<file path="config.mk">
export PLATFORM = ihp-sg13g2
export DESIGN_NAME = alu_issue_ctrl_flat
export DESIGN_NICKNAME = d
export VERILOG_FILES = /design/src/rtl/alu_issue_ctrl_if.sv /design/src/rtl/alu_issue_ctrl.sv /design/src/flat_wrapper.sv
export SDC_FILE = /design/constraint.sdc
export NUM_CORES = 1
export LEC_CHECK = 0
export BUFFER_PORTS_ARGS = -buffer_cell sg13g2_buf_4
export CAP_MARGIN = 40
export CORE_MARGIN = 30
export CORE_UTILIZATION = 55
export DETAILED_ROUTE_END_ITERATION = 12
export GPL_ROUTABILITY_DRIVEN = 0
export GPL_TIMING_DRIVEN = 1
export PLACE_DENSITY = 0.87
export SLEW_MARGIN = 20
export SYNTH_ARGS = -nofsm -noshare
export SYNTH_HDL_FRONTEND = slang
export SYNTH_SLANG_ARGS = --single-unit
export TNS_END_PERCENT = 30
</file>
<file path="constraint.sdc">
create_clock -name iClk -period 2.14 [get_ports iClk]
set_clock_uncertainty 0.2 [all_clocks]
set_input_delay 0.321 -clock iClk [delete_from_list [all_inputs] [get_ports iClk]]
set_output_delay 0.321 -clock iClk [all_outputs]
set_load 0.05 [all_outputs]
</file>
<file path="src/rtl/alu_issue_ctrl_if.sv">
// Decode/ALU-side handshake bundle for the issue controller.
// The slave modport is the controller; the master modport is the decode/execute side.
interface alu_issue_ctrl_if;
   logic       iDecValid;
   logic       oDecReady;
   logic [6:0] iOpcode;
   logic [4:0] iRs1Addr;
   logic [4:0] iRs2Addr;
   logic [4:0] iRdAddr;
   logic       oAluIssue;
   logic       iWbValid;
   logic [4:0] iWbAddr;
   logic       iBrResolved;
   logic       iBrTaken;
   logic       oFlush;
   logic [2:0] oLoadsOut;
   logic       oBrTimeoutErr;

   modport master (
      output iDecValid, iOpcode, iRs1Addr, iRs2Addr, iRdAddr,
      output iWbValid, iWbAddr, iBrResolved, iBrTaken,
      input  oDecReady, oAluIssue, oFlush, oLoadsOut, oBrTimeoutErr
   );

   modport slave (
      input  iDecValid, iOpcode, iRs1Addr, iRs2Addr, iRdAddr,
      input  iWbValid, iWbAddr, iBrResolved, iBrTaken,
      output oDecReady, oAluIssue, oFlush, oLoadsOut, oBrTimeoutErr
   );
endinterface

</file>
<file path="src/rtl/alu_issue_ctrl.sv">
// Issue/hazard controller between decode and the ALU: load scoreboard, load limit,
// branch wait with timeout, and a one-cycle flush after taken branches or jumps.
module alu_issue_ctrl #(
   parameter int cRegCount  = 32,
   parameter int cMaxLoads  = 4,
   parameter int cBrTimeout = 15
) (
   input logic             iClk,
   input logic             iRst,
   alu_issue_ctrl_if.slave bus
);
   localparam int cCntW = $clog2(cMaxLoads + 1);
   localparam int cTmoW = $clog2(cBrTimeout + 1);

   localparam logic [6:0] OPC_LOAD   = 7'b0000011;
   localparam logic [6:0] OPC_STORE  = 7'b0100011;
   localparam logic [6:0] OPC_BRANCH = 7'b1100011;
   localparam logic [6:0] OPC_JAL    = 7'b1101111;
   localparam logic [6:0] OPC_JALR   = 7'b1100111;
   localparam logic [6:0] OPC_OP     = 7'b0110011;
   localparam logic [6:0] OPC_OPIMM  = 7'b0010011;
   localparam logic [6:0] OPC_LUI    = 7'b0110111;
   localparam logic [6:0] OPC_AUIPC  = 7'b0010111;

   typedef enum logic [1:0] {RUN, BR_WAIT, FLUSH} state_e;

   state_e               state_q, state_d;
   logic [cRegCount-1:0] sb_q, sb_d, sb_eff;
   logic [cCntW-1:0]     cnt_q, cnt_d;
   logic [cTmoW-1:0]     tmo_q, tmo_d;
   logic                 jump_q, jump_d;
   logic                 flush_q, flush_d;
   logic                 err_q, err_d;

   logic uses_rs1, uses_rs2, is_load, is_ctrl, is_jump;
   logic wb_eff, hazard, load_full, ready, issue, issue_load;

   always_comb begin
      uses_rs1 = 1'b0;
      uses_rs2 = 1'b0;
      is_load  = 1'b0;
      is_ctrl  = 1'b0;
      is_jump  = 1'b0;
      case (bus.iOpcode)
         OPC_OP, OPC_STORE: begin
            uses_rs1 = 1'b1;
            uses_rs2 = 1'b1;
         end
         OPC_BRANCH: begin
            uses_rs1 = 1'b1;
            uses_rs2 = 1'b1;
            is_ctrl  = 1'b1;
         end
         OPC_LOAD: begin
            uses_rs1 = 1'b1;
            is_load  = 1'b1;
         end
         OPC_OPIMM: uses_rs1 = 1'b1;
         OPC_JALR: begin
            uses_rs1 = 1'b1;
            is_ctrl  = 1'b1;
            is_jump  = 1'b1;
         end
         OPC_JAL: begin
            is_ctrl = 1'b1;
            is_jump = 1'b1;
         end
         OPC_LUI, OPC_AUIPC: ;
         default: ;
      endcase
   end

   // A completing load clears its bit before the hazard check (bypass-clear);
   // a writeback with no loads outstanding is ignored entirely.
   assign wb_eff = bus.iWbValid && (cnt_q != '0);

   always_comb begin
      sb_eff = sb_q;
      if (wb_eff) sb_eff[bus.iWbAddr] = 1'b0;
   end

   assign hazard     = (uses_rs1 && sb_eff[bus.iRs1Addr]) ||
                       (uses_rs2 && sb_eff[bus.iRs2Addr]) ||
                       (is_load  && sb_eff[bus.iRdAddr]);
   assign load_full  = (cnt_q == cCntW'(cMaxLoads)) && !wb_eff;
   assign ready      = iRst && (state_q == RUN) && !hazard && !(is_load && load_full);
   assign issue      = bus.iDecValid && ready;
   assign issue_load = issue && is_load;

   always_comb begin
      sb_d    = sb_eff;
      cnt_d   = cnt_q;
      state_d = state_q;
      tmo_d   = tmo_q;
      jump_d  = jump_q;
      err_d   = err_q;

      // Setting after the writeback clear lets a new load to the same rd win.
      if (issue_load && (bus.iRdAddr != '0)) sb_d[bus.iRdAddr] = 1'b1;
      sb_d[0] = 1'b0;

      if (issue_load && !wb_eff)      cnt_d = cnt_q + cCntW'(1);
      else if (!issue_load && wb_eff) cnt_d = cnt_q - cCntW'(1);

      case (state_q)
         RUN: begin
            if (issue && is_ctrl) begin
               state_d = BR_WAIT;
               tmo_d   = '0;
               jump_d  = is_jump;
            end
         end
         BR_WAIT: begin
            tmo_d = tmo_q + cTmoW'(1);
            if (bus.iBrResolved) begin
               if (bus.iBrTaken || jump_q) state_d = FLUSH;
               else                        state_d = RUN;
            end else if (tmo_d == cTmoW'(cBrTimeout)) begin
               err_d   = 1'b1;
               state_d = RUN;
            end
         end
         FLUSH:   state_d = RUN;
         default: state_d = RUN;
      endcase

      flush_d = (state_d == FLUSH);
   end

   always_ff @(posedge iClk or negedge iRst) begin
      if (!iRst) begin
         state_q <= RUN;
         sb_q    <= '0;
         cnt_q   <= '0;
         tmo_q   <= '0;
         jump_q  <= 1'b0;
         flush_q <= 1'b0;
         err_q   <= 1'b0;
      end else begin
         state_q <= state_d;
         sb_q    <= sb_d;
         cnt_q   <= cnt_d;
         tmo_q   <= tmo_d;
         jump_q  <= jump_d;
         flush_q <= flush_d;
         err_q   <= err_d;
      end
   end

   assign bus.oDecReady     = ready;
   assign bus.oAluIssue     = issue;
   assign bus.oFlush        = flush_q;
   assign bus.oLoadsOut     = 3'(cnt_q);
   assign bus.oBrTimeoutErr = err_q;
endmodule

</file>
<file path="src/flat_wrapper.sv">
// flat-port wrapper written by rule: the top's interface ports become plain ports
module alu_issue_ctrl_flat 
#(
   parameter int cRegCount  = 32,
   parameter int cMaxLoads  = 4,
   parameter int cBrTimeout = 15
)
  (iClk, iRst, bus_iDecValid, bus_iOpcode, bus_iRs1Addr, bus_iRs2Addr, bus_iRdAddr, bus_iWbValid, bus_iWbAddr, bus_iBrResolved, bus_iBrTaken, bus_oDecReady, bus_oAluIssue, bus_oFlush, bus_oLoadsOut, bus_oBrTimeoutErr);
  alu_issue_ctrl_if bus_i ();
  input logic iClk;
  input logic iRst;
  input wire logic [$bits(bus_i.iDecValid)-1:0] bus_iDecValid;
  input wire logic [$bits(bus_i.iOpcode)-1:0] bus_iOpcode;
  input wire logic [$bits(bus_i.iRs1Addr)-1:0] bus_iRs1Addr;
  input wire logic [$bits(bus_i.iRs2Addr)-1:0] bus_iRs2Addr;
  input wire logic [$bits(bus_i.iRdAddr)-1:0] bus_iRdAddr;
  input wire logic [$bits(bus_i.iWbValid)-1:0] bus_iWbValid;
  input wire logic [$bits(bus_i.iWbAddr)-1:0] bus_iWbAddr;
  input wire logic [$bits(bus_i.iBrResolved)-1:0] bus_iBrResolved;
  input wire logic [$bits(bus_i.iBrTaken)-1:0] bus_iBrTaken;
  output wire logic [$bits(bus_i.oDecReady)-1:0] bus_oDecReady;
  output wire logic [$bits(bus_i.oAluIssue)-1:0] bus_oAluIssue;
  output wire logic [$bits(bus_i.oFlush)-1:0] bus_oFlush;
  output wire logic [$bits(bus_i.oLoadsOut)-1:0] bus_oLoadsOut;
  output wire logic [$bits(bus_i.oBrTimeoutErr)-1:0] bus_oBrTimeoutErr;
  assign bus_i.iDecValid = bus_iDecValid;
  assign bus_i.iOpcode = bus_iOpcode;
  assign bus_i.iRs1Addr = bus_iRs1Addr;
  assign bus_i.iRs2Addr = bus_iRs2Addr;
  assign bus_i.iRdAddr = bus_iRdAddr;
  assign bus_i.iWbValid = bus_iWbValid;
  assign bus_i.iWbAddr = bus_iWbAddr;
  assign bus_i.iBrResolved = bus_iBrResolved;
  assign bus_i.iBrTaken = bus_iBrTaken;
  assign bus_oDecReady = bus_i.oDecReady;
  assign bus_oAluIssue = bus_i.oAluIssue;
  assign bus_oFlush = bus_i.oFlush;
  assign bus_oLoadsOut = bus_i.oLoadsOut;
  assign bus_oBrTimeoutErr = bus_i.oBrTimeoutErr;
  alu_issue_ctrl #(.cRegCount(cRegCount), .cMaxLoads(cMaxLoads), .cBrTimeout(cBrTimeout)) u_core (.iClk(iClk), .iRst(iRst), .bus(bus_i));
endmodule
</file>
==> impl_metrics.xml, run 1 <==
<?xml version="1.0" encoding="UTF-8"?>
<metrics>
  <group name="floorplan">
    <metric name="die_outline_height" unit="um">170</metric>
    <metric name="ioPinCount" unit="">40</metric>
    <metric name="n_tap_cell" unit="">0</metric>
    <metric name="die_width" unit="um">170</metric>
    <metric name="fp.dieArea" unit="um2">28700</metric>
    <metric name="row_count" unit="">28</metric>
    <metric name="floorplan.initialDensity" unit="">0.572</metric>
    <metric name="std_cell_core_area" unit="um2">11500</metric>
  </group>
  <group name="final_layout">
    <metric name="commonest_non_fill_non_tap_cells_in_the_layout" unit="">128 x sg13g2_buf_1, 67 x sg13g2_o21ai_1, 51 x sg13g2_buf_4</metric>
    <metric name="flow.area_growth_from_synthesis" unit="%">25.7</metric>
    <metric name="mostFrequentLayoutCell" unit="">sg13g2_buf_1</metric>
    <metric name="num-fill-cells" unit="">576</metric>
    <metric name="final_core_util" unit="">0.719</metric>
    <metric name="drive_gt1_frac" unit="">0.163</metric>
    <metric name="insertedDiodeCount" unit="">0</metric>
    <metric name="layout.cells.non_filler" unit="">674</metric>
    <metric name="finish.net_count" unit="">703</metric>
  </group>
  <group name="critical_path">
    <metric name="worst_ep_arrival_time" unit="ps">1970</metric>
    <metric name="critical_path.reg2reg.startpoint" unit="">u_core.bus.oLoadsOut[2]</metric>
    <metric name="timing.critical_path.from_type" unit="">flip-flop</metric>
    <metric name="timing_worst_setup_path_type" unit="">reg -&gt; out</metric>
    <metric name="crit_required" unit="ps">1620</metric>
    <metric name="worst_setup_path_endpoint" unit="">bus_oDecReady</metric>
    <metric name="worst_setup_path_end_kind" unit="">output port</metric>
    <metric name="startpoint" unit="">u_core.bus.oLoadsOut[2]</metric>
    <metric name="r2r_slack" unit="ps">-120</metric>
    <metric name="path_max_fanout" unit="">4</metric>
    <metric name="worstRegToRegCells" unit="">14</metric>
    <metric name="worstReg2RegEnd" unit="">u_core.sb_q[21]</metric>
  </group>
  <group name="global_route">
    <metric name="grt_pass1_vias" unit="">4329</metric>
    <metric name="groute.layer.metal2.usage" unit="">0.223</metric>
    <metric name="grt_usage" unit="">0.0907</metric>
    <metric name="grt_most_used_layer" unit="">Metal2</metric>
    <metric name="global_route_wire_length_before_repair" unit="mm">29.3</metric>
    <metric name="number_of_antenna_violations_at_the_first_check_in_global_routing" unit="">0</metric>
    <metric name="use_metal4" unit="">0.0122</metric>
    <metric name="grt_remaining_overflow" unit="">0</metric>
    <metric name="global_route_track_usage_on_metal3" unit="">0.138</metric>
    <metric name="maximum_number_of_pins_on_one_net_before_global_route_repair" unit="">9</metric>
  </group>
  <group name="sta">
    <metric name="maxSlewHeadroom" unit="">0.906</metric>
    <metric name="post-route-period-util" unit="">1.16</metric>
    <metric name="worstMarginPinSlew" unit="ps">237</metric>
    <metric name="tns_setup" unit="ps">-2810</metric>
    <metric name="timing.final.ws_setup" unit="ps">-347</metric>
    <metric name="max_freq" unit="MHz">402</metric>
    <metric name="hold_viol_final" unit="">0</metric>
    <metric name="fin_crit" unit="ps">2490</metric>
    <metric name="timing.final.setup_violations" unit="">34</metric>
    <metric name="rsz0062_at_grt" unit="">true</metric>
    <metric name="fanout_violations" unit="">0</metric>
    <metric name="timing_max_transition_violations_final" unit="">0</metric>
  </group>
  <group name="synth">
    <metric name="syn_inst" unit="">494</metric>
    <metric name="synth.yosys.seq_area_share" unit="">0.312</metric>
    <metric name="yosysWarnings" unit="">1</metric>
    <metric name="synth_cell_types" unit="">36</metric>
    <metric name="synth-seq-cells" unit="">42</metric>
    <metric name="synth.cell_area" unit="um2">6600</metric>
    <metric name="synth_nets" unit="">527</metric>
    <metric name="postSynthAreaPerCell" unit="um2">13.4</metric>
  </group>
  <group name="pwr">
    <metric name="total_power_per_unit_cell_area" unit="nW/um2">215</metric>
    <metric name="power.ir.vdd_worst" unit="mV">4.00</metric>
    <metric name="static-leakage-power" unit="nW">248</metric>
    <metric name="finalPower" unit="mW">1.78</metric>
  </group>
  <group name="drt">
    <metric name="via_per_inst" unit="">7.15</metric>
    <metric name="ant_nets" unit="">0</metric>
    <metric name="detailroute.via_count" unit="">4819</metric>
    <metric name="postRouteWirelength" unit="mm">19.6</metric>
    <metric name="detail_route.drc_violations" unit="">0</metric>
    <metric name="drt_first_pass_iters" unit="">5</metric>
    <metric name="dr.first_iter.drc_count" unit="">552</metric>
    <metric name="metal4_wirelength" unit="mm">2.70</metric>
    <metric name="route.detailed.wl_per_inst" unit="um">29.1</metric>
    <metric name="metal3RoutedLength" unit="mm">8.14</metric>
    <metric name="metal2Wirelength" unit="mm">8.49</metric>
  </group>
  <group name="place">
    <metric name="io_buffers" unit="">39</metric>
    <metric name="dp_hpwl" unit="mm">15.8</metric>
    <metric name="dpl.cell_count" unit="">640</metric>
    <metric name="preCtsSetupSlack" unit="ps">-316</metric>
  </group>
  <group name="clocking">
    <metric name="worst_skew_pair.late_latency" unit="ps">240</metric>
    <metric name="max-clock-path-buffers" unit="">2</metric>
    <metric name="cts_tree" unit="">built</metric>
    <metric name="htree_num_levels" unit="">3</metric>
    <metric name="cts_sinks" unit="">42</metric>
    <metric name="total_clock_buffers_created_by_cts" unit="">9</metric>
    <metric name="cts_root_buffer" unit="">sg13g2_buf_4</metric>
    <metric name="clk_pin_slew" unit="ps">40</metric>
  </group>
  <group name="run">
    <metric name="maxCapViolCount" unit="">0</metric>
  </group>
  <group name="outcome">
    <metric name="violations" unit="">setup timing</metric>
    <metric name="status" unit="">complete, but fails checks</metric>
  </group>
  <group name="hold_path">
    <metric name="timing.hold.worst.class" unit="">in -&gt; reg</metric>
  </group>
</metrics>
[kinds of logic (layout without fill, tap and decap cells)]
group           after synthesis  count (layout)  share of synthesized area
flops                        42              42                      0.312
mux                          10              10                     0.0366
compound gates              108             108                      0.161
simple gates                267             267                      0.393
buf+inv                      65             245                     0.0927
xor+xnor                      2               2                    0.00440
[metrics by stage]
step | cell area [um2] | hold WS [ps]
after floorplan | 6610 | 72.7
after global placement | 7900 | 99.0
after detailed placement | 7900 | 108
after CTS | 8240 | 24.7
after global routing | 8300 | 20.6
final | 8300 | 35.9
[worst min path at each step]
stage / start / endpoint / slack (ps) / cells after the start
floorplan: u_core.sb_q[23] / u_core.sb_q[23] / 70 / 2
global placement: u_core.sb_q[23] / u_core.sb_q[23] / 100 / 2
detailed placement: u_core.jump_q / u_core.jump_q / 110 / 1
CTS: bus_iBrResolved / u_core.bus.oFlush / 20 / 3
global route: bus_iBrResolved / u_core.bus.oFlush / 20 / 3
finish: bus_iBrResolved / u_core.bus.oFlush / 40 / 3
[cell usage after synthesis, drive strengths merged]
| library cell | n | area [um2] |
|---|---|---|
| a21o | 6 | 76.2 |
| a21oi | 19 | 178 |
| a221oi | 8 | 116 |
| a22oi | 8 | 86.8 |
| and2 | 18 | 163 |
| and3 | 6 | 76.2 |
| and4 | 5 | 72.6 |
| buf | 36 | 454 |
| dfrbpq | 42 | 2060 |
| inv | 29 | 158 |
| mux2 | 7 | 127 |
| mux4 | 3 | 114 |
| nand2 | 47 | 356 |
| nand2b | 16 | 151 |
| nand3 | 31 | 281 |
| nand3b | 15 | 191 |
| nand4 | 25 | 272 |
| nor2 | 31 | 225 |
| nor2b | 19 | 172 |
| nor3 | 18 | 171 |
| nor4 | 10 | 142 |
| o21ai | 67 | 608 |
| or2 | 8 | 72.6 |
| or3 | 7 | 88.9 |
| or4 | 11 | 160 |
| xnor2 | 1 | 14.5 |
| xor2 | 1 | 14.5 |
[state kept, by name, indices dropped and copies added (netlist names)]
signal,count
u_core.bus.oLoadsOut,3
u_core.jump_q,1
u_core.state_q,1
u_core.tmo_q,4
u_core.bus.oBrTimeoutErr,1
u_core.bus.oFlush,1
u_core.sb_q,31
[metal layers]
layer,up-vias,share of wire
Metal5,-,0.015
Metal4,36,0.14
Metal3,437,0.41
Metal2,2187,0.43
Metal1,2159,-
[final cells by class]
class                   count  area (um2)  share of cell area
flip-flops and latches     42        2060               0.249
inverters                  29         158              0.0190
clock inverters             6        32.7             0.00394
multi-input cells         387        3990               0.481
clock buffers               9         131              0.0157
repair buffers            201        1920               0.232
[power breakdown]
part | switching (mW) | internal, mW
sequential | 0.0291 | 1.11
combinational | 0.160 | 0.128
clock | 0.195 | 0.163
total | 0.384 | 1.40
[critical path: stages (launching register included)]
cell and delay (ps):
sg13g2_dfrbpq_2 200, sg13g2_nor3_2 70, sg13g2_buf_2 90, sg13g2_buf_2 90, sg13g2_nor4_2 190, sg13g2_nor4_1 90, sg13g2_o21ai_1 120, sg13g2_and4_1 190
sg13g2_nand4_1 150, sg13g2_a221oi_1 270, sg13g2_and2_2 170, sg13g2_buf_8 90
[what timing repair did]
| item | 4_1_cts | 5_1_grt |
|---|---|---|
| pin swaps | 26 | 20 |
| gates resized for setup | 18 | 6 |
| gates cloned | 0 | 0 |
| endpoints found under the setup margin | 38 | 42 |
| hold buffers | 0 | 0 |
| setup buffers | 16 | 5 |
Power figures use the tool's default switching activity.
==> run 2, diff against run 1 <==
--- a/config.mk
+++ b/config.mk
@@ -8,11 +8,11 @@
 export BUFFER_PORTS_ARGS = -buffer_cell sg13g2_buf_4
 export CAP_MARGIN = 40
 export CORE_MARGIN = 30
-export CORE_UTILIZATION = 55
+export CORE_UTILIZATION = 35
 export DETAILED_ROUTE_END_ITERATION = 12
 export GPL_ROUTABILITY_DRIVEN = 0
 export GPL_TIMING_DRIVEN = 1
-export PLACE_DENSITY = 0.87
+export PLACE_DENSITY = 0.62
 export SLEW_MARGIN = 20
 export SYNTH_ARGS = -nofsm -noshare
 export SYNTH_HDL_FRONTEND = slang
==> run 2 against run 1 <==
  * The flow still finishes with violations (setup timing)
  * Sequential cell count did not move
  * Sequential share of layout area fell by 0.56 points
  * Worst setup slack improved by 35 ps
  * Global-route usage fell by 2.4 points
  * Critical path type unchanged
  * Critical endpoint is now bus_oAluIssue
  * Largest cell class unchanged
==> impl_metrics.xml, run 2 (synthesis results as in run 1) <==
<?xml version="1.0" encoding="UTF-8"?>
<metrics>
  <group name="outcome">
    <metric name="status" unit="">complete, but fails checks</metric>
    <metric name="violations" unit="">setup timing</metric>
  </group>
  <group name="clocking">
    <metric name="max-clock-path-buffers" unit="">2</metric>
    <metric name="cts_tree" unit="">built</metric>
    <metric name="htree_num_levels" unit="">3</metric>
    <metric name="worst_skew_pair.late_latency" unit="ps">230</metric>
    <metric name="cts_sinks" unit="">42</metric>
    <metric name="clk_pin_slew" unit="ps">50</metric>
    <metric name="cts_root_buffer" unit="">sg13g2_buf_4</metric>
    <metric name="total_clock_buffers_created_by_cts" unit="">9</metric>
  </group>
  <group name="floorplan">
    <metric name="die_width" unit="um">197</metric>
    <metric name="fp.dieArea" unit="um2">38900</metric>
    <metric name="row_count" unit="">36</metric>
    <metric name="ioPinCount" unit="">40</metric>
    <metric name="floorplan.initialDensity" unit="">0.354</metric>
    <metric name="std_cell_core_area" unit="um2">18600</metric>
    <metric name="n_tap_cell" unit="">0</metric>
    <metric name="die_outline_height" unit="um">197</metric>
  </group>
  <group name="drt">
    <metric name="via_per_inst" unit="">6.58</metric>
    <metric name="route.detailed.wl_per_inst" unit="um">28.2</metric>
    <metric name="drt_first_pass_iters" unit="">5</metric>
    <metric name="detail_route.drc_violations" unit="">0</metric>
    <metric name="dr.first_iter.drc_count" unit="">292</metric>
    <metric name="detailroute.via_count" unit="">4583</metric>
    <metric name="ant_nets" unit="">0</metric>
    <metric name="postRouteWirelength" unit="mm">19.7</metric>
  </group>
  <group name="pwr">
    <metric name="power.ir.vdd_worst" unit="mV">4.07</metric>
    <metric name="power.switching" unit="uW">378</metric>
    <metric name="pwr-share-seq" unit="">0.637</metric>
    <metric name="power_report.internal_total" unit="mW">1.41</metric>
    <metric name="clock_power_share" unit="">0.202</metric>
    <metric name="total_power_per_unit_cell_area" unit="nW/um2">210</metric>
    <metric name="static-leakage-power" unit="nW">663</metric>
    <metric name="swShare" unit="">0.212</metric>
    <metric name="pwr-share-comb" unit="">0.162</metric>
  </group>
  <group name="final_layout">
    <metric name="finish.net_count" unit="">725</metric>
    <metric name="flow.area_growth_from_synthesis" unit="%">28.7</metric>
    <metric name="commonest_non_fill_non_tap_cells_in_the_layout" unit="">157 x sg13g2_buf_1, 67 x sg13g2_o21ai_1, 54 x sg13g2_buf_4</metric>
    <metric name="drive_gt1_frac" unit="">0.146</metric>
    <metric name="mostFrequentLayoutCell" unit="">sg13g2_buf_1</metric>
    <metric name="layout.cell_area.non_filler" unit="um2">8490</metric>
    <metric name="largest_register_ff_count" unit="">31</metric>
    <metric name="num-fill-cells" unit="">1198</metric>
    <metric name="insertedDiodeCount" unit="">0</metric>
    <metric name="max_flop_register" unit="">u_core.sb_q</metric>
  </group>
  <group name="critical_path">
    <metric name="crit_required" unit="ps">1620</metric>
    <metric name="timing_worst_setup_path_type" unit="">reg -&gt; out</metric>
    <metric name="worstRegToRegCells" unit="">16</metric>
    <metric name="timing.critical_path.from_type" unit="">flip-flop</metric>
    <metric name="worst_ep_arrival_time" unit="ps">1930</metric>
    <metric name="path_max_fanout" unit="">6</metric>
    <metric name="worst_setup_path_end_kind" unit="">output port</metric>
  </group>
  <group name="sta">
    <metric name="maxSlewHeadroom" unit="">0.894</metric>
    <metric name="timing.final.ws_setup" unit="ps">-312</metric>
    <metric name="rsz0062_at_grt" unit="">true</metric>
    <metric name="worstMarginPinSlew" unit="ps">266</metric>
    <metric name="timing.final.setup_violations" unit="">34</metric>
    <metric name="post-route-period-util" unit="">1.15</metric>
    <metric name="fin_crit" unit="ps">2450</metric>
    <metric name="fanout_violations" unit="">0</metric>
    <metric name="max_freq" unit="MHz">408</metric>
    <metric name="timing_max_transition_violations_final" unit="">0</metric>
    <metric name="hold_viol_final" unit="">0</metric>
    <metric name="hold_slack" unit="ps">49.5</metric>
  </group>
  <group name="global_route">
    <metric name="number_of_antenna_violations_at_the_first_check_in_global_routing" unit="">0</metric>
    <metric name="grt_usage" unit="">0.0670</metric>
    <metric name="maximum_number_of_pins_on_one_net_before_global_route_repair" unit="">9</metric>
    <metric name="grt_pass1_vias" unit="">4374</metric>
    <metric name="grt_remaining_overflow" unit="">0</metric>
    <metric name="global_route_wire_length_before_repair" unit="mm">29.7</metric>
  </group>
  <group name="hold_path">
    <metric name="whs_path_cells" unit="">3</metric>
    <metric name="timing.hold.worst.class" unit="">in -&gt; reg</metric>
  </group>
  <group name="place">
    <metric name="dpl_cell_area" unit="um2">8050</metric>
    <metric name="io_buffers" unit="">39</metric>
    <metric name="dp_hpwl" unit="mm">16.5</metric>
  </group>
  <group name="run">
    <metric name="maxCapViolCount" unit="">0</metric>
  </group>
</metrics>
-- run 2: worst paths after layout --
check	endpoint	from	slack [ps]
max in group asynchronous	u_core.bus.oLoadsOut[1]	iRst	910
min in group asynchronous	u_core.sb_q[11]	iRst	320
max	bus_oAluIssue	u_core.bus.oLoadsOut[1]	-310
min	u_core.bus.oFlush	bus_iBrResolved	50
min reg2reg	u_core.bus.oBrTimeoutErr	u_core.bus.oBrTimeoutErr	120
max reg2reg	u_core.sb_q[18]	u_core.bus.oLoadsOut[1]	-90
-- run 2: routing by layer --
metal	up-vias	GRT usage	wire, um	part of all wire
Metal5	-	0	50	0.0025
Metal3	280	0.101	8210	0.42
Metal4	6	0.00829	2010	0.10
Metal2	2096	0.167	9400	0.48
Metal1	2201	-	-	-
-- run 2: through the flow --
stage	cells	setup TNS, ps	util	total power [mW]	setup slack, ps
after CTS	688	-1680	0.451	1.79	-313
after global routing	697	-6610	0.456	1.85	-440
final	697	-2380	0.456	1.79	-312
after detailed placement	664	-9840	0.433	1.43	-370
after floorplan	494	-142	-	1.31	-71.2
after global placement	664	-10070	0.433	1.42	-380
-- run 2: power by group through the flow --
stage	sequential (mW)	clock, mW	combinational [mW]
detailed placement	1.15	0	0.276
global route	1.14	0.398	0.315
global placement	1.15	0	0.270
floorplan	1.15	0	0.162
CTS	1.14	0.366	0.287
finish	1.14	0.360	0.289
-- run 2: final cells by class --
class	count	area, um2	share of cell area
multi-input cells	387	3980	0.469
clock inverters	6	32.7	0.00385
clock buffers	10	138	0.0162
repair buffers	223	2120	0.249
flip-flops and latches	42	2060	0.243
inverters	29	158	0.0186
-- run 2: worst max-delay path: stages, from the launching register on --
cell and delay (ps):
sg13g2_dfrbpq_2 210, sg13g2_nor3_2 70, sg13g2_buf_8 90, sg13g2_buf_8 70, sg13g2_or4_1 250, sg13g2_nand4_1 80, sg13g2_nand3_1 100, sg13g2_a22oi_1 120
sg13g2_nand4_1 200, sg13g2_a221oi_1 190, sg13g2_buf_2 120, sg13g2_and2_2 110, sg13g2_buf_8 90
-- run 2: what timing repair did --
item	CTS	global route
setup buffers	9	11
endpoints found under the hold margin	0	0
pin swaps	27	19
gates resized for setup	17	3
cloned	0	0
setup endpoints to repair	40	42
hold buffers	0	0
==> run 3, diff against run 2 <==
--- a/config.mk
+++ b/config.mk
@@ -13,6 +13,7 @@
 export GPL_ROUTABILITY_DRIVEN = 0
 export GPL_TIMING_DRIVEN = 1
 export PLACE_DENSITY = 0.62
+export REMOVE_ABC_BUFFERS = 1
 export SLEW_MARGIN = 20
 export SYNTH_ARGS = -nofsm -noshare
 export SYNTH_HDL_FRONTEND = slang
==> run 3 against run 2 <==
  * The flow still finishes with violations (setup timing)
  * Final area is 0.90% higher
  * Total power grew 1.1%
  * Die area stayed put
  * Sequential cell count did not move
  * Count of clock-buffer cells in the layout down 1
  * Utilization rose by 0.41 points
  * Global-route usage is 0.28 points higher
  * Register-to-register slack worse by 160 ps
  * Cell count is 1.0% higher
  * Critical path depth rose by 3
  * Routed wire length rose by 2.0%
  * Fmax decreased by 2.9%
  * Critical path type unchanged
  * Largest cell class unchanged
  * Largest power group unchanged
  * Highest routed layer unchanged
==> impl_metrics.xml, run 3 (synthesis results as in run 1) <==
<?xml version="1.0" encoding="UTF-8"?>
<metrics>
  <group name="outcome">
    <metric name="status" unit="">complete, but fails checks</metric>
    <metric name="violations" unit="">setup timing</metric>
  </group>
  <group name="place">
    <metric name="dp_hpwl" unit="mm">17.0</metric>
    <metric name="dpl_cell_area" unit="um2">8150</metric>
    <metric name="io_buffers" unit="">39</metric>
  </group>
  <group name="pwr">
    <metric name="power.ir.vdd_worst" unit="mV">1.97</metric>
    <metric name="total_power_per_unit_cell_area" unit="nW/um2">211</metric>
    <metric name="static-leakage-power" unit="nW">666</metric>
  </group>
  <group name="final_layout">
    <metric name="num-fill-cells" unit="">1173</metric>
    <metric name="final_core_util" unit="">0.460</metric>
    <metric name="flow.area_growth_from_synthesis" unit="%">29.8</metric>
    <metric name="finish.net_count" unit="">733</metric>
    <metric name="layout.cell_area.non_filler" unit="um2">8560</metric>
    <metric name="multi_input_area" unit="um2">3940</metric>
    <metric name="insertedDiodeCount" unit="">0</metric>
    <metric name="mostFrequentLayoutCell" unit="">sg13g2_buf_1</metric>
    <metric name="commonest_non_fill_non_tap_cells_in_the_layout" unit="">152 x sg13g2_buf_1, 67 x sg13g2_o21ai_1, 58 x sg13g2_buf_4</metric>
    <metric name="max_flop_register" unit="">u_core.sb_q</metric>
    <metric name="largest_register_ff_count" unit="">31</metric>
    <metric name="drive_gt1_frac" unit="">0.149</metric>
    <metric name="sequential_cell_area" unit="um2">2060</metric>
  </group>
  <group name="drt">
    <metric name="route.detailed.wl_per_inst" unit="um">28.5</metric>
    <metric name="detailroute.via_count" unit="">4599</metric>
    <metric name="dr.first_iter.drc_count" unit="">351</metric>
    <metric name="via_per_inst" unit="">6.53</metric>
    <metric name="metal4_wirelength" unit="mm">2.12</metric>
    <metric name="ant_nets" unit="">0</metric>
    <metric name="drt_first_pass_iters" unit="">5</metric>
    <metric name="metal2Wirelength" unit="mm">9.31</metric>
    <metric name="metal3RoutedLength" unit="mm">8.57</metric>
    <metric name="detail_route.drc_violations" unit="">0</metric>
    <metric name="postRouteWirelength" unit="mm">20.1</metric>
  </group>
  <group name="floorplan">
    <metric name="die_outline_height" unit="um">197</metric>
    <metric name="fp.dieArea" unit="um2">38900</metric>
    <metric name="row_count" unit="">36</metric>
    <metric name="std_cell_core_area" unit="um2">18600</metric>
    <metric name="floorplan.initialDensity" unit="">0.354</metric>
    <metric name="die_width" unit="um">197</metric>
    <metric name="n_tap_cell" unit="">0</metric>
    <metric name="ioPinCount" unit="">40</metric>
  </group>
  <group name="global_route">
    <metric name="maximum_number_of_pins_on_one_net_before_global_route_repair" unit="">9</metric>
    <metric name="global_route_wire_length_before_repair" unit="mm">30.8</metric>
    <metric name="grt_remaining_overflow" unit="">0</metric>
    <metric name="grt_usage" unit="">0.0698</metric>
    <metric name="grt_pass1_vias" unit="">4466</metric>
    <metric name="number_of_antenna_violations_at_the_first_check_in_global_routing" unit="">0</metric>
  </group>
  <group name="sta">
    <metric name="timing.final.ws_setup" unit="ps">-385</metric>
    <metric name="timing.final.setup_violations" unit="">42</metric>
    <metric name="fanout_violations" unit="">0</metric>
    <metric name="rsz0062_at_grt" unit="">true</metric>
    <metric name="post-route-period-util" unit="">1.18</metric>
    <metric name="worstMarginPinSlew" unit="ps">255</metric>
    <metric name="fin_crit" unit="ps">2520</metric>
    <metric name="hold_slack" unit="ps">34.5</metric>
    <metric name="timing_max_transition_violations_final" unit="">0</metric>
    <metric name="hold_viol_final" unit="">0</metric>
    <metric name="maxSlewHeadroom" unit="">0.898</metric>
    <metric name="max_freq" unit="MHz">396</metric>
  </group>
  <group name="critical_path">
    <metric name="worst_setup_path_end_kind" unit="">output port</metric>
    <metric name="worstRegToRegCells" unit="">16</metric>
    <metric name="worst_ep_arrival_time" unit="ps">2000</metric>
    <metric name="path_max_fanout" unit="">7</metric>
    <metric name="critical_path.reg2reg.startpoint" unit="">u_core.bus.oLoadsOut[2]</metric>
    <metric name="worstReg2RegEnd" unit="">u_core.sb_q[24]</metric>
    <metric name="timing.critical_path.from_type" unit="">flip-flop</metric>
    <metric name="crit_required" unit="ps">1620</metric>
    <metric name="timing_worst_setup_path_type" unit="">reg -&gt; out</metric>
    <metric name="r2r_slack" unit="ps">-250</metric>
  </group>
  <group name="hold_path">
    <metric name="hp-start" unit="">bus_iBrResolved</metric>
    <metric name="whs_path_cells" unit="">3</metric>
    <metric name="holdPathEnd" unit="">u_core.bus.oFlush</metric>
    <metric name="timing.hold.worst.class" unit="">in -&gt; reg</metric>
  </group>
  <group name="clocking">
    <metric name="total_clock_buffers_created_by_cts" unit="">9</metric>
    <metric name="worst_skew_pair.late_latency" unit="ps">240</metric>
    <metric name="cts_tree" unit="">built</metric>
    <metric name="htree_num_levels" unit="">3</metric>
    <metric name="max-clock-path-buffers" unit="">2</metric>
    <metric name="cts_sinks" unit="">42</metric>
    <metric name="cts-hold-fix-buffers" unit="">0</metric>
    <metric name="clk_pin_slew" unit="ps">50</metric>
    <metric name="cts_root_buffer" unit="">sg13g2_buf_4</metric>
  </group>
  <group name="run">
    <metric name="maxCapViolCount" unit="">0</metric>
  </group>
</metrics>
==> run 3: changes by cell type in the layout (fill, tap and decap cells not counted), sizes merged <==
cell	delta
buf	+7
==> run 3: report_power, final <==
part	internal, mW	switching [mW]	total (mW)
sequential	1.11	0.0279	1.14
combinational	0.138	0.160	0.298
clock	0.163	0.208	0.372
==> run 3: how the worst max path moves through the flow <==
| stage | startpoint | end | depth (start not counted) |
|---|---|---|---|
| after floorplan | u_core.bus.oLoadsOut[0] | bus_oAluIssue | 8 |
| after global placement | bus_iWbAddr[0] | bus_oAluIssue | 11 |
| after detailed placement | bus_iWbValid | bus_oDecReady | 12 |
| after CTS | u_core.bus.oLoadsOut[1] | bus_oDecReady | 11 |
| after global routing | u_core.bus.oLoadsOut[2] | bus_oDecReady | 13 |
| final | u_core.bus.oLoadsOut[2] | bus_oAluIssue | 15 |
==> run 3: per-layer routing <==
| metal | vias up | part of all wire | global-route usage |
|---|---|---|---|
| Metal1 | 2218 | - | - |
| Metal2 | 2094 | 0.46 | 0.172 |
| Metal3 | 273 | 0.43 | 0.106 |
| Metal4 | 14 | 0.11 | 0.00920 |
| Metal5 | - | 0.0036 | 0 |
==> run 3: cell type report <==
class                      count  share of cell area
clock buffer                   9              0.0153
clock inverter                 6             0.00381
inverter                      29              0.0184
multi-input combinational    387               0.460
sequential                    42               0.240
timing repair buffer         231               0.262
==> run 3: timing repair <==
| item | 4_1_cts | 5_1_grt |
|---|---|---|
| setup buffers | 18 | 8 |
| gates resized for setup | 15 | 7 |
| setup endpoints to repair | 42 | 42 |
| hold endpoints to repair | 0 | 0 |
| pin swaps | 31 | 17 |
==> run 3: critical path, stage by stage, from the launching register on <==
cell             delay, ps
sg13g2_dfrbpq_1        190
sg13g2_buf_1            80
sg13g2_or3_2           140
sg13g2_buf_2           100
sg13g2_buf_1            70
sg13g2_nand3b_1        150
sg13g2_buf_2           130
sg13g2_buf_1            80
sg13g2_nor2_1           60
sg13g2_nor4_1           50
sg13g2_nand4_1          60
sg13g2_nand3_1         150
sg13g2_buf_1           100
sg13g2_a221oi_1        170
sg13g2_and2_1          140
sg13g2_buf_8            90
==> run 3: metrics by stage <==
| step | power [mW] | cells | worst slack [ps] | setup TNS, ps |
|---|---|---|---|---|
| 2_1_floorplan | 1.27 | 458 | -259 | -2710 |
| 3_3_place_gp | 1.42 | 670 | -318 | -8830 |
| 3_5_place_dp | 1.43 | 670 | -344 | -10010 |
| 4_1_cts | 1.81 | 703 | -382 | -10400 |
| 5_1_grt | 1.88 | 704 | -548 | -12240 |
| 6_report | 1.81 | 704 | -385 | -7850 |
